Note: the PDK is modified. The flow below ran on ASAP7 with modified .lib files, in which the cells' delays, pin capacitances and power were randomly rescaled. The results are therefore not those of the original ASAP7. The other PDK files (.lef, .gds, wire RC) are unchanged.

[src/rtl/fft_seq_ctrl_pkg.sv]
// Shared types and address helper for the runtime-sized radix-2 DIT FFT sequencer.
// Butterfly addressing is computed at a fixed 16-bit width; users slice to their own widths.
package fft_seq_ctrl_pkg;

    typedef enum logic [1:0] {
        ST_IDLE,
        ST_RUN,
        ST_DRAIN,
        ST_DONE
    } state_t;

    localparam int LOG2N_MIN = 3;

    typedef struct packed {
        logic [15:0] a;
        logic [15:0] b;
        logic [15:0] tw;
    } bfly_t;

    // Butterfly j of stage s: operands straddle a span of 2^s, twiddle stride shrinks as s grows.
    function automatic bfly_t bfly_addr(input logic [15:0] j, input logic [3:0] s,
                                        input logic [3:0] log2n_max);
        bfly_t       r;
        logic [15:0] half;
        logic [15:0] pos;
        logic [15:0] grp;
        half = 16'd1 << s;
        pos  = j & (half - 16'd1);
        grp  = j >> s;
        r.a  = (grp << (s + 4'd1)) | pos;
        r.b  = r.a + half;
        r.tw = pos << (log2n_max - 4'd1 - s);
        return r;
    endfunction

endpackage

[src/rtl/fft_seq_ctrl_if.sv]
// Control/address bundle between the FFT sequencer (slave) and its host/datapath (master).
// The stall_i input exists only when FFT_SEQ_STALL_EN is defined.
interface fft_seq_ctrl_if #(
    parameter int LOG2N_MAX = 10
);
    localparam int AW = LOG2N_MAX;
    localparam int TW = LOG2N_MAX - 1;

    logic          start_i;
    logic [3:0]    log2n_cfg_i;
    logic          abort_i;
`ifdef FFT_SEQ_STALL_EN
    logic          stall_i;
`endif
    logic          busy_o;
    logic          done_o;
    logic          cfg_err_o;
    logic          result_bank_o;
    logic [3:0]    stage_o;
    logic          rd_en_o;
    logic          rd_bank_o;
    logic [AW-1:0] rd_addr_a_o;
    logic [AW-1:0] rd_addr_b_o;
    logic [TW-1:0] tw_addr_o;
    logic          wr_en_o;
    logic          wr_bank_o;
    logic [AW-1:0] wr_addr_a_o;
    logic [AW-1:0] wr_addr_b_o;

    modport master (
`ifdef FFT_SEQ_STALL_EN
        output stall_i,
`endif
        output start_i, log2n_cfg_i, abort_i,
        input  busy_o, done_o, cfg_err_o, result_bank_o, stage_o,
        input  rd_en_o, rd_bank_o, rd_addr_a_o, rd_addr_b_o, tw_addr_o,
        input  wr_en_o, wr_bank_o, wr_addr_a_o, wr_addr_b_o
    );

    modport slave (
`ifdef FFT_SEQ_STALL_EN
        input  stall_i,
`endif
        input  start_i, log2n_cfg_i, abort_i,
        output busy_o, done_o, cfg_err_o, result_bank_o, stage_o,
        output rd_en_o, rd_bank_o, rd_addr_a_o, rd_addr_b_o, tw_addr_o,
        output wr_en_o, wr_bank_o, wr_addr_a_o, wr_addr_b_o
    );

endinterface

[src/rtl/fft_seq_ctrl_delay_line.sv]
// Fixed-depth shift register that turns read-issue fields into write-issue fields
// after the butterfly latency; a synchronous flush drops every in-flight entry.
module fft_seq_ctrl_delay_line #(
    parameter int W     = 22,
    parameter int DEPTH = 4
) (
    input  logic         clk,
    input  logic         rst_n,
    input  logic         flush_i,
    input  logic [W-1:0] din_i,
    output logic [W-1:0] dout_o
);
    genvar gi;
    generate
        for (gi = 0; gi < DEPTH; gi++) begin : g_stage
            logic [W-1:0] stage_q;
            logic [W-1:0] stage_d;
            if (gi == 0) begin : g_head
                assign stage_d = din_i;
            end else begin : g_tail
                assign stage_d = g_stage[gi-1].stage_q;
            end
            always_ff @(posedge clk or negedge rst_n) begin
                if (!rst_n) begin
                    stage_q <= '0;
                end else if (flush_i) begin
                    stage_q <= '0;
                end else begin
                    stage_q <= stage_d;
                end
            end
        end
    endgenerate

    assign dout_o = g_stage[DEPTH-1].stage_q;

endmodule

[src/rtl/fft_seq_ctrl.sv]
// Runtime-sized radix-2 DIT in-place FFT sequencer: issues butterfly read/write addresses,
// twiddle indices and ping-pong bank selects. Optional issue stall: define FFT_SEQ_STALL_EN.
module fft_seq_ctrl
    import fft_seq_ctrl_pkg::*;
#(
    parameter int LOG2N_MAX = 10,
    parameter int BFLY_LAT  = 4
) (
    input  logic          clk,
    input  logic          rst_n,
    fft_seq_ctrl_if.slave bus
);
    localparam int AW = LOG2N_MAX;
    localparam int TW = LOG2N_MAX - 1;
    localparam int CW = (BFLY_LAT > 1) ? $clog2(BFLY_LAT) : 1;
    localparam int DW = 2 + 2 * AW;

    state_t        state_q;
    logic [3:0]    log2n_q;
    logic [3:0]    s_q;
    logic [AW-2:0] j_q;
    logic [CW-1:0] drain_cnt_q;
    logic          busy_q;
    logic          done_q;
    logic          cfg_err_q;
    logic          result_bank_q;
    logic          rd_en_q;
    logic          rd_bank_q;
    logic [AW-1:0] rd_addr_a_q;
    logic [AW-1:0] rd_addr_b_q;
    logic [TW-1:0] tw_addr_q;

    bfly_t         bfly_d;
    logic          stall_d;
    logic          j_last_d;
    logic          s_last_d;
    logic          cfg_ok_d;
    logic [DW-1:0] dly_in_d;
    logic [DW-1:0] dly_out_d;
    logic          unused_bfly_bits;

`ifdef FFT_SEQ_STALL_EN
    assign stall_d = bus.stall_i;
`else
    assign stall_d = 1'b0;
`endif

    assign bfly_d   = bfly_addr(16'(j_q), s_q, 4'(LOG2N_MAX));
    assign j_last_d = (16'(j_q) == ((16'd1 << (log2n_q - 4'd1)) - 16'd1));
    assign s_last_d = (s_q == (log2n_q - 4'd1));
    assign cfg_ok_d = (bus.log2n_cfg_i >= 4'(LOG2N_MIN)) && (bus.log2n_cfg_i <= 4'(LOG2N_MAX));
    assign unused_bfly_bits = ^{bfly_d.a[15:AW], bfly_d.b[15:AW], bfly_d.tw[15:TW]};

    always_ff @(posedge clk or negedge rst_n) begin
        if (!rst_n) begin
            state_q       <= ST_IDLE;
            log2n_q       <= '0;
            s_q           <= '0;
            j_q           <= '0;
            drain_cnt_q   <= '0;
            busy_q        <= 1'b0;
            done_q        <= 1'b0;
            cfg_err_q     <= 1'b0;
            result_bank_q <= 1'b0;
            rd_en_q       <= 1'b0;
            rd_bank_q     <= 1'b0;
            rd_addr_a_q   <= '0;
            rd_addr_b_q   <= '0;
            tw_addr_q     <= '0;
        end else begin
            done_q    <= 1'b0;
            cfg_err_q <= 1'b0;
            rd_en_q   <= 1'b0;
            // Abort outranks everything, including a start arriving in the same cycle.
            if (bus.abort_i) begin
                state_q <= ST_IDLE;
                busy_q  <= 1'b0;
            end else begin
                unique case (state_q)
                    ST_IDLE: begin
                        if (bus.start_i) begin
                            if (cfg_ok_d) begin
                                state_q <= ST_RUN;
                                busy_q  <= 1'b1;
                                log2n_q <= bus.log2n_cfg_i;
                                s_q     <= '0;
                                j_q     <= '0;
                            end else begin
                                cfg_err_q <= 1'b1;
                            end
                        end
                    end
                    ST_RUN: begin
                        if (!stall_d) begin
                            rd_en_q     <= 1'b1;
                            rd_bank_q   <= s_q[0];
                            rd_addr_a_q <= bfly_d.a[AW-1:0];
                            rd_addr_b_q <= bfly_d.b[AW-1:0];
                            tw_addr_q   <= bfly_d.tw[TW-1:0];
                            if (j_last_d) begin
                                j_q         <= '0;
                                drain_cnt_q <= '0;
                                state_q     <= ST_DRAIN;
                            end else begin
                                j_q <= j_q + 1'b1;
                            end
                        end
                    end
                    ST_DRAIN: begin
                        // Hold off the next stage until its first read sees the last write.
                        if (drain_cnt_q == CW'(BFLY_LAT - 1)) begin
                            if (s_last_d) begin
                                state_q <= ST_DONE;
                                busy_q  <= 1'b0;
                            end else begin
                                s_q     <= s_q + 4'd1;
                                state_q <= ST_RUN;
                            end
                        end else begin
                            drain_cnt_q <= drain_cnt_q + 1'b1;
                        end
                    end
                    ST_DONE: begin
                        done_q        <= 1'b1;
                        result_bank_q <= log2n_q[0];
                        state_q       <= ST_IDLE;
                    end
                    default: state_q <= ST_IDLE;
                endcase
            end
        end
    end

    assign dly_in_d = {rd_en_q, ~rd_bank_q, rd_addr_a_q, rd_addr_b_q};

    fft_seq_ctrl_delay_line #(
        .W     (DW),
        .DEPTH (BFLY_LAT)
    ) u_delay (
        .clk     (clk),
        .rst_n   (rst_n),
        .flush_i (bus.abort_i),
        .din_i   (dly_in_d),
        .dout_o  (dly_out_d)
    );

    assign {bus.wr_en_o, bus.wr_bank_o, bus.wr_addr_a_o, bus.wr_addr_b_o} = dly_out_d;

    assign bus.busy_o        = busy_q;
    assign bus.done_o        = done_q;
    assign bus.cfg_err_o     = cfg_err_q;
    assign bus.result_bank_o = result_bank_q;
    assign bus.stage_o       = s_q;
    assign bus.rd_en_o       = rd_en_q;
    assign bus.rd_bank_o     = rd_bank_q;
    assign bus.rd_addr_a_o   = rd_addr_a_q;
    assign bus.rd_addr_b_o   = rd_addr_b_q;
    assign bus.tw_addr_o     = tw_addr_q;

endmodule

[src/flat_wrapper.sv]
// flat-port wrapper written by rule: the top's interface ports become plain ports
module fft_seq_ctrl_flat import fft_seq_ctrl_pkg::*;
#(
    parameter int LOG2N_MAX = 10,
    parameter int BFLY_LAT  = 4
)
  (clk, rst_n, bus_start_i, bus_log2n_cfg_i, bus_abort_i, bus_busy_o, bus_done_o, bus_cfg_err_o, bus_result_bank_o, bus_stage_o, bus_rd_en_o, bus_rd_bank_o, bus_rd_addr_a_o, bus_rd_addr_b_o, bus_tw_addr_o, bus_wr_en_o, bus_wr_bank_o, bus_wr_addr_a_o, bus_wr_addr_b_o);
  fft_seq_ctrl_if #(.LOG2N_MAX(LOG2N_MAX)) bus_i ();
  input  logic clk;
  input  logic rst_n;
  input wire logic [$bits(bus_i.start_i)-1:0] bus_start_i;
  input wire logic [$bits(bus_i.log2n_cfg_i)-1:0] bus_log2n_cfg_i;
  input wire logic [$bits(bus_i.abort_i)-1:0] bus_abort_i;
  output wire logic [$bits(bus_i.busy_o)-1:0] bus_busy_o;
  output wire logic [$bits(bus_i.done_o)-1:0] bus_done_o;
  output wire logic [$bits(bus_i.cfg_err_o)-1:0] bus_cfg_err_o;
  output wire logic [$bits(bus_i.result_bank_o)-1:0] bus_result_bank_o;
  output wire logic [$bits(bus_i.stage_o)-1:0] bus_stage_o;
  output wire logic [$bits(bus_i.rd_en_o)-1:0] bus_rd_en_o;
  output wire logic [$bits(bus_i.rd_bank_o)-1:0] bus_rd_bank_o;
  output wire logic [$bits(bus_i.rd_addr_a_o)-1:0] bus_rd_addr_a_o;
  output wire logic [$bits(bus_i.rd_addr_b_o)-1:0] bus_rd_addr_b_o;
  output wire logic [$bits(bus_i.tw_addr_o)-1:0] bus_tw_addr_o;
  output wire logic [$bits(bus_i.wr_en_o)-1:0] bus_wr_en_o;
  output wire logic [$bits(bus_i.wr_bank_o)-1:0] bus_wr_bank_o;
  output wire logic [$bits(bus_i.wr_addr_a_o)-1:0] bus_wr_addr_a_o;
  output wire logic [$bits(bus_i.wr_addr_b_o)-1:0] bus_wr_addr_b_o;
  assign bus_i.start_i = bus_start_i;
  assign bus_i.log2n_cfg_i = bus_log2n_cfg_i;
  assign bus_i.abort_i = bus_abort_i;
  assign bus_busy_o = bus_i.busy_o;
  assign bus_done_o = bus_i.done_o;
  assign bus_cfg_err_o = bus_i.cfg_err_o;
  assign bus_result_bank_o = bus_i.result_bank_o;
  assign bus_stage_o = bus_i.stage_o;
  assign bus_rd_en_o = bus_i.rd_en_o;
  assign bus_rd_bank_o = bus_i.rd_bank_o;
  assign bus_rd_addr_a_o = bus_i.rd_addr_a_o;
  assign bus_rd_addr_b_o = bus_i.rd_addr_b_o;
  assign bus_tw_addr_o = bus_i.tw_addr_o;
  assign bus_wr_en_o = bus_i.wr_en_o;
  assign bus_wr_bank_o = bus_i.wr_bank_o;
  assign bus_wr_addr_a_o = bus_i.wr_addr_a_o;
  assign bus_wr_addr_b_o = bus_i.wr_addr_b_o;
  fft_seq_ctrl #(.LOG2N_MAX(LOG2N_MAX), .BFLY_LAT(BFLY_LAT)) u_core (.clk(clk), .rst_n(rst_n), .bus(bus_i));
endmodule
[config.mk]
export PLATFORM = asap7
export DESIGN_NAME = fft_seq_ctrl_flat
export DESIGN_NICKNAME = d
export VERILOG_FILES = /design/src/rtl/fft_seq_ctrl_pkg.sv /design/src/rtl/fft_seq_ctrl_if.sv /design/src/rtl/fft_seq_ctrl_delay_line.sv /design/src/rtl/fft_seq_ctrl.sv /design/src/flat_wrapper.sv
export SDC_FILE = /design/constraint.sdc
export NUM_CORES = 1
export LEC_CHECK = 0
export BC_NLDM_LIB_FILES = /design/modified/asap7sc7p5t_AO_RVT_FF_nldm_211120.lib /design/modified/asap7sc7p5t_INVBUF_RVT_FF_nldm_220122.lib /design/modified/asap7sc7p5t_OA_RVT_FF_nldm_211120.lib /design/modified/asap7sc7p5t_SIMPLE_RVT_FF_nldm_211120.lib /design/modified/asap7sc7p5t_SEQ_RVT_FF_nldm_220123.lib
export BUFFER_PORTS_ARGS = -buffer_cell BUFx3_ASAP7_75t_R
export CORE_ASPECT_RATIO = 1.25
export CORE_UTILIZATION = 60
export CORNER = BC
export DETAILED_ROUTE_END_ITERATION = 7
export GPL_TIMING_DRIVEN = 1
export PLACE_DENSITY_LB_ADDON = 0.15
export SYNTH_ARGS = -nofsm -noshare
export SYNTH_HDL_FRONTEND = slang
export SYNTH_SLANG_ARGS = --single-unit
[constraint.sdc]
# times in ps, capacitances in fF
create_clock -name clk -period 440 [get_ports clk]
set_input_delay 22 -clock clk [delete_from_list [all_inputs] [get_ports clk]]
set_output_delay 22 -clock clk [all_outputs]
set_load 0.5 [all_outputs]
[asap7_excerpts/config.mk]
# From asap7/config.mk (excerpt)
# A value set with ?= is a default, which the design's own settings replace.
export DONT_USE_CELLS          = *x1p*_ASAP7* *xp*_ASAP7*
export DONT_USE_CELLS          += SDF* ICG*
export PLACE_DENSITY ?= 0.60
export MIN_ROUTING_LAYER       ?= M2
export MIN_CLK_ROUTING_LAYER   ?= M4
export MAX_ROUTING_LAYER       ?= M7
[asap7_excerpts/tech.lef]
# From asap7/lef/asap7_tech_1x_201209.lef (excerpt)
LAYER M1
  TYPE ROUTING ;
  DIRECTION VERTICAL ;
  PITCH 0.036 ;
  WIDTH 0.018 ;
END M1
LAYER M2
  TYPE ROUTING ;
  DIRECTION HORIZONTAL ;
  WIDTH 0.018 ;
  PITCH 0.045 0.036 ;
END M2
LAYER M3
  TYPE ROUTING ;
  DIRECTION VERTICAL ;
  PITCH 0.036 ;
  WIDTH 0.018 ;
END M3
LAYER M4
  TYPE ROUTING ;
  DIRECTION HORIZONTAL ;
  PITCH 0.048 ;
  WIDTH 0.024 ;
END M4
LAYER M5
  TYPE ROUTING ;
  DIRECTION VERTICAL ;
  PITCH 0.048 ;
  WIDTH 0.024 ;
END M5
LAYER M6
  TYPE ROUTING ;
  DIRECTION HORIZONTAL ;
  PITCH 0.064 ;
  WIDTH 0.032 ;
END M6
LAYER M7
  TYPE ROUTING ;
  DIRECTION VERTICAL ;
  PITCH 0.064 ;
  WIDTH 0.032 ;
  TYPE ROUTING ;
  DIRECTION VERTICAL ;
END M7
# From asap7/lef/asap7sc7p5t_28_R_1x_220121a.lef (excerpt)
SITE asap7sc7p5t
  CLASS CORE ;
  SIZE 0.054 BY 0.270 ;
END asap7sc7p5t
[asap7_excerpts/setRC.tcl]
# From asap7/setRC.tcl (excerpt)
# kohm/um and fF/um, for estimates until the routed wires are extracted.
set_layer_rc -layer M2 -resistance 4.62311E-02 -capacitance 1.84542E-01
set_layer_rc -layer M3 -resistance 3.63251E-02 -capacitance 1.53955E-01
set_layer_rc -layer M4 -resistance 2.03083E-02 -capacitance 1.89434E-01
set_layer_rc -layer M5 -resistance 1.93005E-02 -capacitance 1.71593E-01
set_layer_rc -layer M6 -resistance 1.18619E-02 -capacitance 1.76146E-01
set_layer_rc -layer M7 -resistance 1.25311E-02 -capacitance 1.47030E-01
set_wire_rc -signal -resistance 3.23151E-02 -capacitance 1.73323E-01
set_wire_rc -clock -resistance 5.13971E-02 -capacitance 1.44549E-01
[asap7_excerpts/modified/cells.lib]
/* modified .lib (not the original values) */
/* Excerpt of the modified library that the flow read. It holds, for a selection of cell families,
   the type with the most instances after synthesis of run 1. Some cells of the worst setup path
   after layout of run 1 are included. Delay tables are given for some arcs of that path, cut to the
   rows and columns near its slews and loads. Where several tables fit an arc's edges, the slowest
   sets its delay; tables that set no delay on this path are left out. The other tables are samples,
   cut to their first index points. All files have the units and conditions of the first. Everything
   else is left out. */
/* /design/modified/asap7sc7p5t_AO_RVT_FF_nldm_211120.lib (modified) */
library (asap7sc7p5t_AO_RVT_FF_nldm_211120) {
  delay_model : table_lookup;
  capacitive_load_unit (1,ff);
  leakage_power_unit : "1pW";
  time_unit : "1ps";
  voltage_unit : "1V";
  nom_voltage : 0.77;
  lu_table_template (delay_template_7x7_x1) {
    variable_1 : input_net_transition;
    variable_2 : total_output_net_capacitance;
  }
  cell (AO21x1_ASAP7_75t_R) {
    area : 0.08748;
    leakage_power () {
      value : 131.224;
    }
    pin (Y) {
      direction : output;
      function : "(A1 * A2) + (B)";
      max_capacitance : 46.08;
    }
    pin (A1) {
      direction : input;
      capacitance : 0.527007;
    }
    pin (A2) {
      direction : input;
      capacitance : 0.539047;
    }
    pin (B) {
      direction : input;
      capacitance : 0.539294;
    }
  }
  cell (AO221x1_ASAP7_75t_R) {
    area : 0.1458;
    pin (Y) {
      direction : output;
      function : "(A1 * A2) + (B1 * B2) + (C)";
      max_capacitance : 46.08;
      timing () {
        related_pin : "A2";
        timing_sense : positive_unate;
        timing_type : combinational;
        when : "(A1 * !B1 * !B2 * !C)";
        cell_rise (delay_template_7x7_x1) {
          index_1 ("40, 80, 160");
          index_2 ("0.72, 1.44, 2.88, 5.76");
          values ( \
            "45.1403, 49.6626, 57.3565, 71.2615", \
            "53.959, 58.5848, 66.4464, 80.3875", \
            "66.4196, 71.3021, 79.3437, 93.366" \
          );
        }
      }
    }
    pin (A1) {
      direction : input;
      capacitance : 0.445738;
    }
    pin (A2) {
      direction : input;
      capacitance : 0.41668;
    }
    pin (B1) {
      direction : input;
      capacitance : 0.48487;
    }
    pin (B2) {
      direction : input;
      capacitance : 0.456948;
    }
    pin (C) {
      direction : input;
      capacitance : 0.45425;
    }
  }
}
/* /design/modified/asap7sc7p5t_INVBUF_RVT_FF_nldm_220122.lib (modified) */
library (asap7sc7p5t_INVBUF_RVT_FF_nldm_211120) {
  lu_table_template (delay_template_7x7_x1) {
    variable_1 : input_net_transition;
    variable_2 : total_output_net_capacitance;
  }
  power_lut_template (power_template_7x7_x1) {
    variable_1 : input_transition_time;
    variable_2 : total_output_net_capacitance;
  }
  cell (BUFx2_ASAP7_75t_R) {
    area : 0.0729;
    leakage_power () {
      value : 172.218;
    }
    pin (Y) {
      direction : output;
      function : "A";
      max_capacitance : 92.16;
      timing () {
        related_pin : "A";
        timing_sense : positive_unate;
        timing_type : combinational;
        cell_rise (delay_template_7x7_x1) {
          index_1 ("5, 10");
          index_2 ("1.44, 2.88");
          values ( \
            "18.2229, 21.507", \
            "20.4125, 23.6883" \
          );
        }
      }
    }
    pin (A) {
      direction : input;
      capacitance : 0.392389;
    }
  }
  cell (INVx1_ASAP7_75t_R) {
    area : 0.04374;
    leakage_power () {
      value : 52.5121;
    }
    pin (Y) {
      direction : output;
      function : "!A";
      max_capacitance : 46.08;
      timing () {
        related_pin : "A";
        timing_sense : negative_unate;
        timing_type : combinational;
        cell_rise (delay_template_7x7_x1) {
          index_1 ("5, 10");
          index_2 ("0.72, 1.44");
          values ( \
            "6.58952, 9.09509", \
            "8.46473, 11.2287" \
          );
        }
      }
      internal_power () {
        related_pin : "A";
        rise_power (power_template_7x7_x1) {
          index_1 ("5, 10, 20");
          index_2 ("0.72, 1.44, 2.88");
          values ( \
            "0.198265, 0.204194, 0.20906", \
            "0.190895, 0.194464, 0.198076", \
            "0.193469, 0.194864, 0.196027" \
          );
        }
      }
    }
    pin (A) {
      direction : input;
      capacitance : 0.519624;
    }
  }
}
/* /design/modified/asap7sc7p5t_OA_RVT_FF_nldm_211120.lib (modified) */
library (asap7sc7p5t_OA_RVT_FF_nldm_211120) {
  lu_table_template (delay_template_7x7_x1) {
    variable_1 : input_net_transition;
    variable_2 : total_output_net_capacitance;
  }
  cell (OA211x2_ASAP7_75t_R) {
    area : 0.11664;
    pin (Y) {
      direction : output;
      function : "(A1 * B * C) + (A2 * B * C)";
      max_capacitance : 92.16;
      timing () {
        related_pin : "A2";
        timing_sense : positive_unate;
        timing_type : combinational;
        cell_rise (delay_template_7x7_x1) {
          index_1 ("5, 10, 20, 40");
          index_2 ("1.44, 2.88, 5.76");
          values ( \
            "33.2835, 38.3965, 46.7875", \
            "35.3987, 40.4337, 48.8448", \
            "40.3837, 45.3846, 53.7365", \
            "47.7169, 52.844, 61.3506" \
          );
        }
      }
    }
    pin (A1) {
      direction : input;
      capacitance : 0.546578;
    }
    pin (A2) {
      direction : input;
      capacitance : 0.576123;
    }
    pin (B) {
      direction : input;
      capacitance : 0.441387;
    }
    pin (C) {
      direction : input;
      capacitance : 0.451734;
    }
  }
  cell (OA21x2_ASAP7_75t_R) {
    area : 0.10206;
    leakage_power () {
      value : 211.923;
    }
    pin (Y) {
      direction : output;
      function : "(A1 * B) + (A2 * B)";
      max_capacitance : 92.16;
    }
    pin (A1) {
      direction : input;
      capacitance : 0.624541;
    }
    pin (A2) {
      direction : input;
      capacitance : 0.654975;
    }
    pin (B) {
      direction : input;
      capacitance : 0.642684;
    }
  }
  cell (OA31x2_ASAP7_75t_R) {
    area : 0.2187;
    pin (Y) {
      direction : output;
      function : "(A1 * B1) + (A2 * B1) + (A3 * B1)";
      max_capacitance : 92.16;
      timing () {
        related_pin : "A3";
        timing_sense : positive_unate;
        timing_type : combinational;
        cell_rise (delay_template_7x7_x1) {
          index_1 ("20, 40");
          index_2 ("1.44, 2.88, 5.76");
          values ( \
            "39.5273, 44.2594, 52.2428", \
            "47.2166, 52.0323, 60.2585" \
          );
        }
      }
    }
    pin (A1) {
      direction : input;
      capacitance : 0.986628;
    }
    pin (A2) {
      direction : input;
      capacitance : 0.990978;
    }
    pin (A3) {
      direction : input;
      capacitance : 1.17028;
    }
    pin (B1) {
      direction : input;
      capacitance : 0.561726;
    }
  }
}
/* /design/modified/asap7sc7p5t_SIMPLE_RVT_FF_nldm_211120.lib (modified) */
library (asap7sc7p5t_SIMPLE_RVT_FF_nldm_250407) {
  lu_table_template (delay_template_7x7) {
    variable_1 : input_net_transition;
    variable_2 : total_output_net_capacitance;
  }
  power_lut_template (power_template_7x7) {
    variable_1 : input_transition_time;
    variable_2 : total_output_net_capacitance;
  }
  cell (AND3x1_ASAP7_75t_R) {
    area : 0.08748;
    cell_leakage_power : 123.161;
    leakage_power () {
      value : 123.161;
    }
    pin (Y) {
      direction : output;
      function : "(A * B * C)";
      max_capacitance : 46.08;
      timing () {
        related_pin : "A";
        timing_sense : positive_unate;
        timing_type : combinational;
        cell_rise (delay_template_7x7) {
          index_1 ("5, 10, 20");
          index_2 ("0.72, 1.44");
          values ( \
            "24.2119, 28.147", \
            "26.1422, 30.0553", \
            "29.9684, 33.9021" \
          );
        }
      }
    }
    pin (A) {
      direction : input;
      capacitance : 0.542257;
    }
    pin (B) {
      direction : input;
      capacitance : 0.508331;
    }
    pin (C) {
      direction : input;
      capacitance : 0.535696;
    }
  }
  cell (NAND2x1_ASAP7_75t_R) {
    area : 0.08748;
    cell_leakage_power : 110.995;
    leakage_power () {
      value : 110.995;
    }
    pin (Y) {
      direction : output;
      function : "(!A) + (!B)";
      max_capacitance : 46.08;
    }
    pin (A) {
      direction : input;
      capacitance : 0.863184;
    }
    pin (B) {
      direction : input;
      capacitance : 0.86444;
    }
  }
  cell (NAND3x1_ASAP7_75t_R) {
    area : 0.16038;
    pin (Y) {
      direction : output;
      function : "(!A) + (!B) + (!C)";
      max_capacitance : 46.08;
      timing () {
        related_pin : "C";
        timing_sense : negative_unate;
        timing_type : combinational;
        cell_rise (delay_template_7x7) {
          index_1 ("20, 40");
          index_2 ("0.72, 1.44");
          values ( \
            "30.9707, 35.0655", \
            "41.5635, 46.763" \
          );
        }
      }
    }
    pin (A) {
      direction : input;
      capacitance : 1.13654;
    }
    pin (B) {
      direction : input;
      capacitance : 1.10557;
    }
    pin (C) {
      direction : input;
      capacitance : 1.06673;
    }
  }
  cell (NOR2x1_ASAP7_75t_R) {
    area : 0.08748;
    cell_leakage_power : 60.0935;
    leakage_power () {
      value : 60.0935;
    }
    pin (Y) {
      direction : output;
      function : "(!A * !B)";
      max_capacitance : 46.08;
      timing () {
        related_pin : "A";
        timing_sense : negative_unate;
        timing_type : combinational;
        cell_rise (delay_template_7x7) {
          index_1 ("5, 10");
          index_2 ("0.72, 1.44, 2.88");
          values ( \
            "9.40427, 12.0226, 17.1436", \
            "11.0935, 13.7954, 18.942" \
          );
        }
      }
      internal_power () {
        related_pin : "B";
        rise_power (power_template_7x7) {
          index_1 ("5, 10, 20");
          index_2 ("0.72, 1.44");
          values ( \
            "0.734299, 0.751269", \
            "0.715432, 0.729505", \
            "0.712098, 0.719238" \
          );
        }
      }
    }
    pin (A) {
      direction : input;
      capacitance : 0.893341;
    }
    pin (B) {
      direction : input;
      capacitance : 0.905436;
    }
  }
  cell (OR3x1_ASAP7_75t_R) {
    area : 0.08748;
    cell_leakage_power : 124.499;
    leakage_power () {
      value : 124.499;
    }
    pin (Y) {
      direction : output;
      function : "(A) + (B) + (C)";
      max_capacitance : 46.08;
      timing () {
        related_pin : "A";
        timing_sense : positive_unate;
        timing_type : combinational;
        cell_rise (delay_template_7x7) {
          index_1 ("5, 10");
          index_2 ("0.72, 1.44, 2.88");
          values ( \
            "11.7829, 14.238, 18.8396", \
            "13.4428, 15.901, 20.5115" \
          );
        }
      }
    }
    pin (A) {
      direction : input;
      capacitance : 0.549104;
    }
    pin (B) {
      direction : input;
      capacitance : 0.515077;
    }
    pin (C) {
      direction : input;
      capacitance : 0.542865;
    }
  }
  cell (TIEHIx1_ASAP7_75t_R) {
    area : 0.04374;
    cell_leakage_power : 1.89401;
    leakage_power () {
      value : 1.89401;
    }
    pin (H) {
      direction : output;
      function : "1";
    }
  }
  cell (XNOR2x2_ASAP7_75t_R) {
    area : 0.16038;
    cell_leakage_power : 197.587;
    leakage_power () {
      value : 197.587;
    }
    pin (Y) {
      direction : output;
      function : "(A * B) + (!A * !B)";
      max_capacitance : 92.16;
      timing () {
        related_pin : "B";
        timing_sense : negative_unate;
        timing_type : combinational;
        when : "!A";
        cell_fall (delay_template_7x7) {
          index_1 ("20, 40, 80");
          index_2 ("2.88, 5.76");
          values ( \
            "52.352, 59.7218", \
            "56.8831, 64.1896", \
            "63.2498, 70.5869" \
          );
        }
      }
    }
    pin (A) {
      direction : input;
      capacitance : 0.85497;
    }
    pin (B) {
      direction : input;
      capacitance : 0.801329;
    }
  }
}
/* /design/modified/asap7sc7p5t_SEQ_RVT_FF_nldm_220123.lib (modified) */
library (asap7sc7p5t_SEQ_RVT_FF_nldm_220123) {
  lu_table_template (delay_template_7x7) {
    variable_1 : input_net_transition;
    variable_2 : total_output_net_capacitance;
  }
  power_lut_template (passive_power_template_7x1) {
    variable_1 : input_transition_time;
  }
  cell (DFFASRHQNx1_ASAP7_75t_R) {
    area : 0.37908;
    leakage_power () {
      value : 245.966;
    }
    pin (QN) {
      direction : output;
      function : "IQN";
      max_capacitance : 46.08;
      timing () {
        related_pin : "CLK";
        timing_sense : non_unate;
        timing_type : rising_edge;
        cell_fall (delay_template_7x7) {
          index_1 ("10, 20");
          index_2 ("2.88, 5.76, 11.52");
          values ( \
            "62.2999, 74.7231, 94.7635", \
            "65.9178, 78.3417, 98.3786" \
          );
        }
      }
    }
    pin (CLK) {
      direction : input;
      capacitance : 0.457868;
      internal_power () {
        when : "(!D * !RESETN * !SETN * !QN)";
        rise_power (passive_power_template_7x1) {
          index_1 ("5, 10, 20");
          values ( \
            "0.297705, 0.293397, 0.289225" \
          );
        }
      }
    }
    pin (D) {
      direction : input;
      capacitance : 0.56732;
    }
    pin (RESETN) {
      direction : input;
      capacitance : 0.730647;
    }
    pin (SETN) {
      direction : input;
      capacitance : 1.05966;
    }
    ff (IQN,IQNN) {
      clear : "!SETN";
      clocked_on : "CLK";
      next_state : "!D";
      preset : "!RESETN";
    }
  }
}
Results with the modified .lib:
# Use of the excerpt's cells after synthesis of run 1
# synth_cells_by_type
lib_cell,n,area_um2
DFFASRHQNx1,144,54.588
NOR2x1,91,7.961
INVx1,86,3.762
BUFx2,43,3.135
AO21x1,38,3.324
AND3x1,37,3.237
NAND2x1,29,2.537
OR3x1,25,2.187
OA21x2,24,2.449
OA211x2,18,2.100
XNOR2x2,9,1.443
OA31x2,5,1.094
AO221x1,5,0.729
NAND3x1,4,0.642
TIEHIx1,1,0.044
other types (25),140,16.271
all cells,699,105.501

# Worst setup path after layout of run 1, arc by arc
# With extracted wires. A load is pins plus wire; the timer also models wire resistance, so a delay can differ from the table's value at that load.
# layout_path_start
path_type,register -> register
launch_clock_arrival_ps,79.7
# layout_arcs
lib_cell,pins,edge_in_out,wire_delay_in_ps,in_slew_ps,fanout,load_cap_fF,cell_delay_ps
DFFASRHQNx1,CLK->QN,rise->fall,0.0,16.8,8,7.36,82.5
NAND2x2,A->Y,fall->rise,0.4,64.2,6,5.47,57.2
XNOR2x2,B->Y,rise->fall,0.9,65.7,4,3.71,62.9
NAND3x1,C->Y,fall->rise,0.4,27.9,1,0.57,34.2
AO221x1,A2->Y,rise->rise,0.0,46.8,2,1.95,53.9
OA31x2,A3->Y,rise->rise,0.1,30.2,2,1.46,43.4
OA211x2,A2->Y,rise->rise,0.2,17.9,1,0.68,36.7
# layout_capture
arrival_ps,452.7
required_time_ps,501.7
setup_slack_ps,49.0

Results with the modified .lib:
==> results of run 1 <==
-- final cells by class --
cell class                 instances  area [µm²]  area share (%)
clock inverter                    14        3.27            2.58
clock buffer                      18        3.60            2.85
inverter                          87        3.82            3.02
timing repair buffer             102        8.85            7.00
sequential                       144        54.6            43.2
tie                              144        6.30            4.98
multi-input combinational        416        42.9            33.9
tap                              108        3.15            2.49
-- routing by layer --
layer / vias to the layer above / global-route usage (%) / share of wire (%)
M7: - / 0 / 0
M6: 0 / 0 / 0
M5: 0 / 3.29 / 3.4
M4: 80 / 2.34 / 9.5
M3: 539 / 24.4 / 56
M2: 3947 / 22.1 / 31
M1: 2623 / - / -
-- metrics by stage --
stage	setup WS, ps	total power, µW
after detailed placement	61.0	1120
after floorplan	102	995
after CTS	52.8	1640
after global placement	69.4	1110
final	49.0	1640
after global routing	43.0	1690
-- sequential cells by signal, indices dropped and copies added, names as in the netlist --
name,count
u_core.u_delay.dout_o,22
u_core.bus.rd_addr_b_o,10
u_core.bus.rd_addr_a_o,10
u_core.log2n_q,4
u_core.u_delay.g_stage.stage_q,66
u_core.bus.cfg_err_o,1
u_core.bus.stage_o,4
u_core.bus.done_o,1
u_core.drain_cnt_q,2
u_core.j_q,9
u_core.bus.rd_en_o,1
u_core.bus.rd_bank_o,1
u_core.state_q,2
u_core.bus.result_bank_o,1
u_core.bus.tw_addr_o,9
u_core.bus.busy_o,1
-- tightest hold or removal path, stage by stage --
cell and delay [ps]:
BUFx2 14, BUFx2 16, BUFx4 26, BUFx6f 36
-- what timing repair did --
action | CTS | global route
hold buffers | 13 | 1
gates resized for setup | 0 | 0
hold endpoints to repair | 63 | 1
-- cell usage after synthesis (2+ instances only) --
cell	n	area, µm²
OR4x1	10	1.02
AND2x2	25	2.19
INVx1	86	3.76
XNOR2x2	9	1.44
OA211x2	18	2.10
XOR2x2	2	0.321
OA22x2	5	0.729
NAND3x1	4	0.642
OR5x1	2	0.233
AO21x2	3	0.306
OA31x2	5	1.09
AOI21x1	12	1.40
AND3x1	37	3.24
OAI21x1	7	0.816
AO21x1	38	3.32
NOR2x1	91	7.96
NAND2x1	29	2.54
AND4x1	13	1.33
OAI22x1	3	0.437
BUFx6f	2	0.292
AO32x1	15	1.75
OR3x1	25	2.19
OR2x2	8	0.700
BUFx3	5	0.437
DFFASRHQNx1	144	54.6
OA21x2	24	2.45
NOR3x1	4	0.642
AOI22x1	7	1.02
AO22x1	6	0.787
AO221x1	5	0.729
AOI211x1	4	0.700
BUFx2	43	3.13
-- cells by family (layout without fill, tap and decap cells) --
| family | Yosys count | in the layout | share of synthesized area, % |
|---|---|---|---|
| xor gates and xnor gates | 11 | 11 | 1.67 |
| and+or+nand+nor | 250 | 250 | 21.8 |
| buffers and inverters | 138 | 221 | 7.53 |
| AOI/OAI and AO/OA | 155 | 155 | 17.2 |
| other | 1 | 144 | 0.0415 |
| DFF | 144 | 144 | 51.7 |
-- power groups by stage --
stage / Sequential, µW / Combinational [µW] / Clock [µW]
2_1_floorplan: 500 / 495 / 0
3_3_place_gp: 536 / 574 / 0
3_5_place_dp: 539 / 582 / 0
4_1_cts: 530 / 587 / 523
5_1_grt: 535 / 616 / 539
6_report: 529 / 592 / 520
-- final timing paths --
path	start	endpoint	slack [ps]
setup / recovery	u_core.log2n_q[1]	u_core.drain_cnt_q[1]	49
hold / removal	rst_n	u_core.u_delay.g_stage[2].stage_q[2]	0.6
setup reg to reg	u_core.log2n_q[1]	u_core.drain_cnt_q[1]	49
hold reg to reg	u_core.u_delay.g_stage[1].stage_q[8]	u_core.u_delay.g_stage[2].stage_q[8]	39
max in group asynchronous	rst_n	u_core.bus.stage_o[2]	334
min in group clk	bus_log2n_cfg_i[2]	u_core.log2n_q[2]	3
==> impl_metrics.csv, run 1 <==
group,metric,value,unit
power_and_ir_drop,internal_power,1080,µW
timing,max_freq,2560,MHz
setup_path,cp.arrival,453,ps
route,post_drt_wl_per_cell,1.93,µm
power_and_ir_drop,switching_share,34.2,%
timing,relSlewSlack,19.9,%
floorplanning,rows,54,
clocking,cts.sinks,144,
floorplanning,die_width,13.9,µm
route,viasPerCell,6.96,
power_and_ir_drop,leakagePower,0.0948,µW
setup_path,worstRegToRegCells,6,
setup_path,start_kind,"register",
route,wl,2000,µm
setup_path,path_cells,"NAND2x2, XNOR2x2, NAND3x1, AO221x1, OA31x2, OA211x2",
route,num_vias,7189,
placed_design,dpl.hpwl,1440,µm
setup_path,cp_slowest_cell,"DFFASRHQNx1",
synth,synth_seq_area_share,51.7,%
synth,syn_area_per_cell,0.151,µm²
clocking,clkLatencyLatePin,80,ps
setup_path,cp_max_fo,8,
timing,final-hold-violation-count,0,
setup_path,cp_top_family,"compound AO/OA/AOI/OAI gates",
global_route,grt_pass1_vias,6719,
floorplanning,die_h,16.8,µm
timing,setup_violations,0,
clocking,cts_made_buffers,17,
power_and_ir_drop,ir_drop,3830,µV
setup_path,cp_num_cells,6,
global_route,grt_max_degree,57,
synth,ys_async_sr_fraction,100,%
hold_path,min_path_type,"input pin to asynchronous set/reset pin",
synth,syn_area,106,µm²
global_route,grtUsageTotal,10.7,%
power_and_ir_drop,power_per_cell_area,13000,nW/µm²
clocking,cts-root-buf,"BUFx4",
setup_path,path_buf_inv,0,
power_and_ir_drop,power_frac_seq,32.2,%
layout,nNetsFinal,920,
clocking,htree_levels,4,
clocking,clk_path_buf_depth,2,
global_route,gr-total-overflow,0,
floorplanning,initial_core_util,61.2,%
synth,synth_cell_types,40,
timing,finClkSkew,4.12,ps
timing,maxSlewViolCount,0,
power_and_ir_drop,p_clk_share,31.7,%
placed_design,gp_congestion,0.558,
global_route,grt_pass1_wl,3250,µm
setup_path,crit_type,"register to register",
clocking,path_clk_slew,17,ps
synth,yosys_warnings,1,
synth,ys_ff_latch,144,
layout,instances_no_fill,1033,
power_and_ir_drop,switching_power,561,µW
floorplanning,die-area,233,µm²
synth,ys.flop_type,"DFFASRHQNx1",
placed_design,placed_cells,987,
timing,finalCritPeriodShare,88.9,%
setup_path,slowest_delay,83,ps
floorplanning,io_pins,69,
clocking,cts_setup_buffers,0,
route,wl_m4,189,µm
setup_path,worstPathRequired,502,ps
timing,final.min_clock_period,391,ps
layout,layout_common_cells,"144 x DFFASRHQNx1, 144 x TIEHIx1, 91 x NOR2x1",
route,wl_m3,1120,µm
route,m2_length,614,µm
route,postRouteAntennaNets,0,
layout,drive_above_1_share,25.8,%
run,maxCapViolations,0,
floorplanning,coreArea,172,µm²
power_and_ir_drop,combPwrFrac,36.1,%
status,status,"complete, no violations",
timing,finalSetupTns,0,ps
route,firstDrtPassIters,4,
setup_path,cp-end-kind,"register",
placed_design,io_buffers,68,
layout,num-fill-cells,828,
layout,fin_util,73.4,%
timing,rsz0062_at_grt,"false",
synth,netlist_instances,699,
route,initialDrtViolationCount,283,
timing,worst_pin_slew,256,ps
layout,syn_to_final_growth,19.9,%
placed_design,placed_area,119,µm²
route,post-route-drc-count,0,
layout,final_cell_area,126,µm²
layout,antenna_cells,0,
timing,fin_hold_ws,0.627,ps
clocking,tritoncts,"built",
(Power assumes the default switching activity.)
==> run 2: changes to the inputs <==
--- a/config.mk
+++ b/config.mk
@@ -5,6 +5,7 @@
 export SDC_FILE = /design/constraint.sdc
 export NUM_CORES = 1
 export LEC_CHECK = 0
+export ABC_AREA = 1
 export BC_NLDM_LIB_FILES = /design/modified/asap7sc7p5t_AO_RVT_FF_nldm_211120.lib /design/modified/asap7sc7p5t_INVBUF_RVT_FF_nldm_220122.lib /design/modified/asap7sc7p5t_OA_RVT_FF_nldm_211120.lib /design/modified/asap7sc7p5t_SIMPLE_RVT_FF_nldm_211120.lib /design/modified/asap7sc7p5t_SEQ_RVT_FF_nldm_220123.lib
 export BUFFER_PORTS_ARGS = -buffer_cell BUFx3_ASAP7_75t_R
 export CORE_ASPECT_RATIO = 1.25
Results with the modified .lib:
==> impl_metrics.csv, run 2 <==
group,metric,value,unit
layout,nNetsFinal,1039,
timing,final.min_clock_period,413,ps
synth,syn_area_per_cell,0.142,µm²
layout,max_flop_register,"u_core.u_delay.g_stage.stage_q",
route,post-route-drc-count,0,
power_and_ir_drop,combPwrFrac,43.2,%
synth,synth_seq_area_share,47.7,%
timing,final-hold-violation-count,0,
timing,maxSlewViolCount,39,
global_route,grt_pass1_wl,3200,µm
synth,synthTopCellsByCount,"240 x NOR2x1, 144 x DFFASRHQNx1, 124 x INVx1",
timing,max_freq,2420,MHz
route,firstDrtPassIters,4,
timing,rsz0062_at_grt,"false",
floorplanning,die-area,250,µm²
power_and_ir_drop,power_per_cell_area,13300,nW/µm²
synth,syn_area,115,µm²
setup_path,rrSetupSlack,27,ps
power_and_ir_drop,switching_share,38.2,%
global_route,grt_max_degree,94,
placed_design,io_buffers,68,
placed_design,pre_cts_ws,32.0,ps
setup_path,rr_startpoint,"u_core.log2n_q[1]",
power_and_ir_drop,internal_power,1120,µW
route,postRouteAntennaNets,0,
synth,synth_compound_area_share,11.2,%
placed_design,gp_congestion,0.587,
setup_path,cp_max_fo,7,
synth,ys_async_sr_fraction,100,%
floorplanning,coreArea,186,µm²
synth,synth.most_common_cell,"NOR2x1",
layout,layout_common_cells,"240 x NOR2x1, 144 x DFFASRHQNx1, 144 x TIEHIx1",
setup_path,timing.critical_path.from,"u_core.log2n_q[1]",
floorplanning,die_width,14.4,µm
clocking,cts_setup_buffers,0,
timing,finClkSkew,6.39,ps
synth,yosysTopAreaCell,"DFFASRHQNx1",
setup_path,crit_type,"register to register",
global_route,grtUsageTotal,9.98,%
placed_design,dpl.hpwl,1450,µm
setup_path,cp.arrival,474,ps
setup_path,start_kind,"register",
clocking,cts-root-buf,"BUFx4",
route,initialDrtViolationCount,179,
power_and_ir_drop,switching_power,693,µW
synth,synth_xor_area_share,2.13,%
setup_path,worstPathRequired,501,ps
timing,finalCritPeriodShare,93.9,%
status,failed_checks,"slew limit",
synth,yosys_warnings,1,
synth,ys.flop_type,"DFFASRHQNx1",
global_route,grt_pass1_vias,6669,
power_and_ir_drop,power_frac_seq,27.2,%
route,viasPerCell,6.22,
synth,synth_top_area_share,47.7,%
setup_path,worst_r2r_endpoint,"u_core.j_q[5]",
synth,synth_cell_types,38,
timing,worst_pin_slew,358,ps
clocking,postCtsResizedCells,0,
clocking,cts_made_buffers,17,
route,post_drt_wl_per_cell,1.72,µm
floorplanning,io_pins,69,
route,wl,1990,µm
floorplanning,die_h,17.4,µm
synth,netlist_instances,808,
floorplanning,initial_core_util,61.5,%
layout,drive_above_1_share,19.0,%
setup_path,endpoint,"u_core.j_q[5]",
timing,finalSetupTns,0,ps
synth,yosys.area_share.simple,30.5,%
layout,syn_to_final_growth,19.3,%
power_and_ir_drop,leakagePower,0.0952,µW
synth,synth_comb_area_leader,"simple AND/OR/NAND/NOR gates",
clocking,cts.sinks,144,
global_route,gr-total-overflow,0,
layout,antenna_cells,0,
timing,relSlewSlack,-11.8,%
route,num_vias,7189,
clocking,path_clk_slew,18,ps
floorplanning,rows,56,
timing,fin_hold_ws,6.94,ps
power_and_ir_drop,ir_drop,4120,µV
timing,setup_violations,0,
run,maxCapViolations,0,
hold_path,min_path_type,"input pin to register",
setup_path,worstRegToRegCells,11,
timing,final.setup.worst_slack,26.9,ps
clocking,hold_buffers,20,
clocking,tritoncts,"built",
status,status,"complete, but fails checks",
clocking,htree_levels,4,
layout,final_common_cell,"NOR2x1",
setup_path,cp-end-kind,"register",
synth,ys_ff_latch,144,
clocking,clk_path_buf_depth,2,
synth,yosys-top-cells-area,"DFFASRHQNx1 48%, NOR2x1 18%, NOR3x1 5.7%",
layout,num-fill-cells,971,
power_and_ir_drop,p_clk_share,29.7,%
synth,synthAdderAreaFrac,0,%
clocking,clkLatencyLatePin,82,ps
layout,largest_reg_flops,66,
run 2: cell types whose count changed after synthesis, moves of 20 or more:
| cell | delta |
|---|---|
| OAI21x1 | +21 |
| AO21x1 | -21 |
| NOR2x1 | +149 |
| AND3x1 | -24 |
| OR3x1 | -20 |
| INVx1 | +38 |
| AOI21x1 | +25 |
| NOR3x1 | +37 |
run 2: how the worst min path moves through the flow:
stage | startpoint | endpoint | slack, ps | cells after the start
floorplan | rst_n | u_core.bus.busy_o | 0.2 | 0
global placement | u_core.u_delay.g_stage[1].stage_q[15] | u_core.u_delay.g_stage[2].stage_q[15] | 43 | 1
detailed placement | u_core.u_delay.g_stage[2].stage_q[1] | u_core.u_delay.dout_o[1] | 43 | 1
CTS | bus_log2n_cfg_i[3] | u_core.bus.cfg_err_o | 2 | 5
global route | bus_start_i | u_core.bus.cfg_err_o | 3 | 6
finish | bus_start_i | u_core.bus.cfg_err_o | 7 | 6
run 2: area by class of cell:
cell class | instances | area (µm²) | share of cell area, %
Tap cell | 112 | 3.27 | 2.39
Inverter | 135 | 6.07 | 4.44
Clock buffer | 18 | 3.81 | 2.79
Clock inverter | 14 | 3.37 | 2.47
Multi-Input combinational cell | 485 | 50.2 | 36.8
Timing Repair Buffer | 104 | 8.98 | 6.57
Tie cell | 144 | 6.30 | 4.61
Sequential cell | 144 | 54.6 | 40.0
run 2: worst max-delay path, cell delays in order, from the launching register on:
cell	delay, ps
DFFASRHQNx1	79
NAND2x1	47
NOR2x2	30
NOR2x1	27
INVx2	10
NOR3x1	15
NOR2x1	18
NAND2x1	25
NOR2x1	16
AOI21x1	57
NOR2x2	45
NOR3x1	19
run 2: metrics by stage:
| stage | cell area [µm²] | utilization, % | power, µW | cells |
|---|---|---|---|---|
| after floorplan | 121 | - | 1150 | 951 |
| after global placement | 128 | 68.7 | 1270 | 1103 |
| after detailed placement | 128 | 68.7 | 1270 | 1103 |
| after CTS | 137 | 73.3 | 1820 | 1155 |
| after global routing | 137 | 73.4 | 1880 | 1156 |
| final | 137 | 73.4 | 1820 | 1156 |
run 2: layer usage:
layer  wire [µm]  share of wire (%)  GRT usage [%]
M6             0                  0              0
M2           645                 32           20.2
M7             0                  0              0
M3          1140                 57           23.3
M5            46                2.3           2.78
M4           158                8.0           2.02
run 2: cell families after synthesis:
kind of cell,count (synthesis)
buffers and inverters,178
other,1
AND/OR/NAND/NOR,358
AO/OA/AOI/OAI,112
XOR/XNOR,15
flip-flops,144
run 2: power by group through the flow:
stage / sequential [µW] / clock, µW / combinational [µW]
final: 493 / 539 / 784
after detailed placement: 502 / 0 / 769
after CTS: 494 / 543 / 783
after floorplan: 470 / 0 / 677
after global routing: 499 / 559 / 821
after global placement: 501 / 0 / 766
==> run 3: changes to the inputs <==
==> constraint.sdc (replaced) <==
# times in ps, capacitances in fF
create_clock -name clk -period 440 [get_ports clk]
set_input_delay 44 -clock clk [delete_from_list [all_inputs] [get_ports clk]]
set_output_delay 44 -clock clk [all_outputs]
set_load 0.5 [all_outputs]
Results with the modified .lib:
==> impl_metrics.csv, run 3 (synthesis results as in run 2) <==
group,metric,value,unit
route,post-route-drc-count,0,
power_and_ir_drop,ir_drop,4040,µV
clocking,clk_path_buf_depth,2,
clocking,postCtsResizedCells,0,
route,postRouteAntennaNets,0,
power_and_ir_drop,power_per_cell_area,13800,nW/µm²
floorplanning,die-area,250,µm²
timing,rsz0062_at_grt,"false",
placed_design,dpl.hpwl,1460,µm
layout,antenna_cells,0,
route,initialDrtViolationCount,163,
placed_design,gp_congestion,0.587,
placed_design,pre_cts_ws,32.6,ps
status,status,"complete, no violations",
clocking,clkLatencyLatePin,80,ps
timing,worst_pin_slew,250,ps
layout,max_flop_register,"u_core.u_delay.g_stage.stage_q",
setup_path,cp_max_fo,7,
route,firstDrtPassIters,4,
global_route,grt_pass1_vias,6713,
timing,final.min_clock_period,412,ps
layout,final_cell_area,137,µm²
clocking,hold_buffers,7,
floorplanning,die_h,17.4,µm
layout,num-fill-cells,998,
floorplanning,die_width,14.4,µm
placed_design,io_buffers,68,
hold_path,min_path_type,"input pin to register",
timing,fin_hold_ws,4.56,ps
clocking,cts-root-buf,"BUFx4",
setup_path,timing.critical_path.from,"u_core.log2n_q[1]",
timing,final-hold-violation-count,0,
route,post_drt_wl_per_cell,1.69,µm
layout,syn_to_final_growth,19.3,%
setup_path,start_kind,"register",
clocking,cts.sinks,144,
setup_path,worstPathRequired,500,ps
global_route,grt_pass1_wl,3170,µm
clocking,cts_setup_buffers,0,
layout,nNetsFinal,1026,
clocking,tritoncts,"built",
hold_path,min_from,"bus_log2n_cfg_i[2]",
route,viasPerCell,6.07,
layout,final_common_cell,"NOR2x1",
power_and_ir_drop,leakagePower,0.0963,µW
floorplanning,initial_core_util,61.5,%
floorplanning,coreArea,186,µm²
floorplanning,rows,56,
setup_path,crit_type,"register to register",
timing,final.setup.worst_slack,28.3,ps
route,wl_m4,131,µm
global_route,gr-total-overflow,0,
setup_path,rr_startpoint,"u_core.log2n_q[1]",
route,num_vias,6939,
timing,maxSlewViolCount,0,
layout,largest_reg_flops,66,
route,wl_m3,1100,µm
placed_design,placed_area,128,µm²
route,wl,1930,µm
layout,layout_common_cells,"240 x NOR2x1, 144 x DFFASRHQNx1, 144 x TIEHIx1",
floorplanning,io_pins,69,
global_route,grtUsageTotal,9.76,%
clocking,htree_levels,4,
layout,drive_above_1_share,17.9,%
setup_path,cp-end-kind,"register",
timing,finalSetupTns,0,ps
setup_path,cp.arrival,471,ps
route,top_layer,"M5",
timing,finClkSkew,4.60,ps
timing,setup_violations,0,
timing,relSlewSlack,22.0,%
timing,finalCritPeriodShare,93.6,%
clocking,path_clk_slew,17,ps
global_route,grt_max_degree,94,
clocking,cts_made_buffers,17,
timing,max_freq,2430,MHz
run,maxCapViolations,0,
power_and_ir_drop,power,1890,µW
route,m2_length,659,µm
run 3: worst paths after layout:
check	cells after the start	endpoint	slack, ps
max	11	u_core.j_q[5]	28
min	3	u_core.log2n_q[2]	5
max reg2reg	11	u_core.j_q[5]	28
min reg2reg	1	u_core.u_delay.g_stage[2].stage_q[21]	39
max in group asynchronous	3	u_core.bus.rd_addr_a_o[5]	302
min in group asynchronous	2	u_core.bus.tw_addr_o[3]	7
run 3: cell type report:
class	instances	area, µm²	share of cell area (%)
sequential	144	54.6	40.0
inverter	135	6.07	4.44
timing repair buffer	91	8.11	5.93
clock buffer	21	4.91	3.60
tap	112	3.27	2.39
clock inverter	11	3.13	2.29
multi-input combinational	485	50.2	36.8
tie	144	6.30	4.61
run 3: worst max-delay path, stage by stage (launching register included):
cell and delay [ps]:
DFFASRHQNx1 79, NAND2x1 47, NOR2x2 31, NOR2x1 27, INVx2 10, NOR3x1 15, NOR2x1 18, NAND2x1 25
NOR2x1 15, AOI21x1 55, NOR2x2 45, NOR3x1 19
run 3: metal layers:
layer / global-route usage [%] / vias up
M1: - / 2751
M2: 20.2 / 3836
M3: 22.7 / 293
M4: 1.97 / 59
M5: 2.28 / 0
M6: 0 / 0
M7: 0 / -
run 3: metrics by stage:
step / utilization, % / instances
detailed placement: 68.8 / 1104
finish: 73.4 / 1143
global placement: 68.8 / 1104
CTS: 73.4 / 1143
global route: 73.4 / 1143
floorplan: - / 951
run 3: report_power, final:
group / switching (µW) / leakage, µW / total (µW) / internal (µW)
sequential: 74.1 / 0.0194 / 493 / 419
combinational: 413 / 0.0655 / 773 / 360
clock: 201 / 0.0114 / 621 / 420
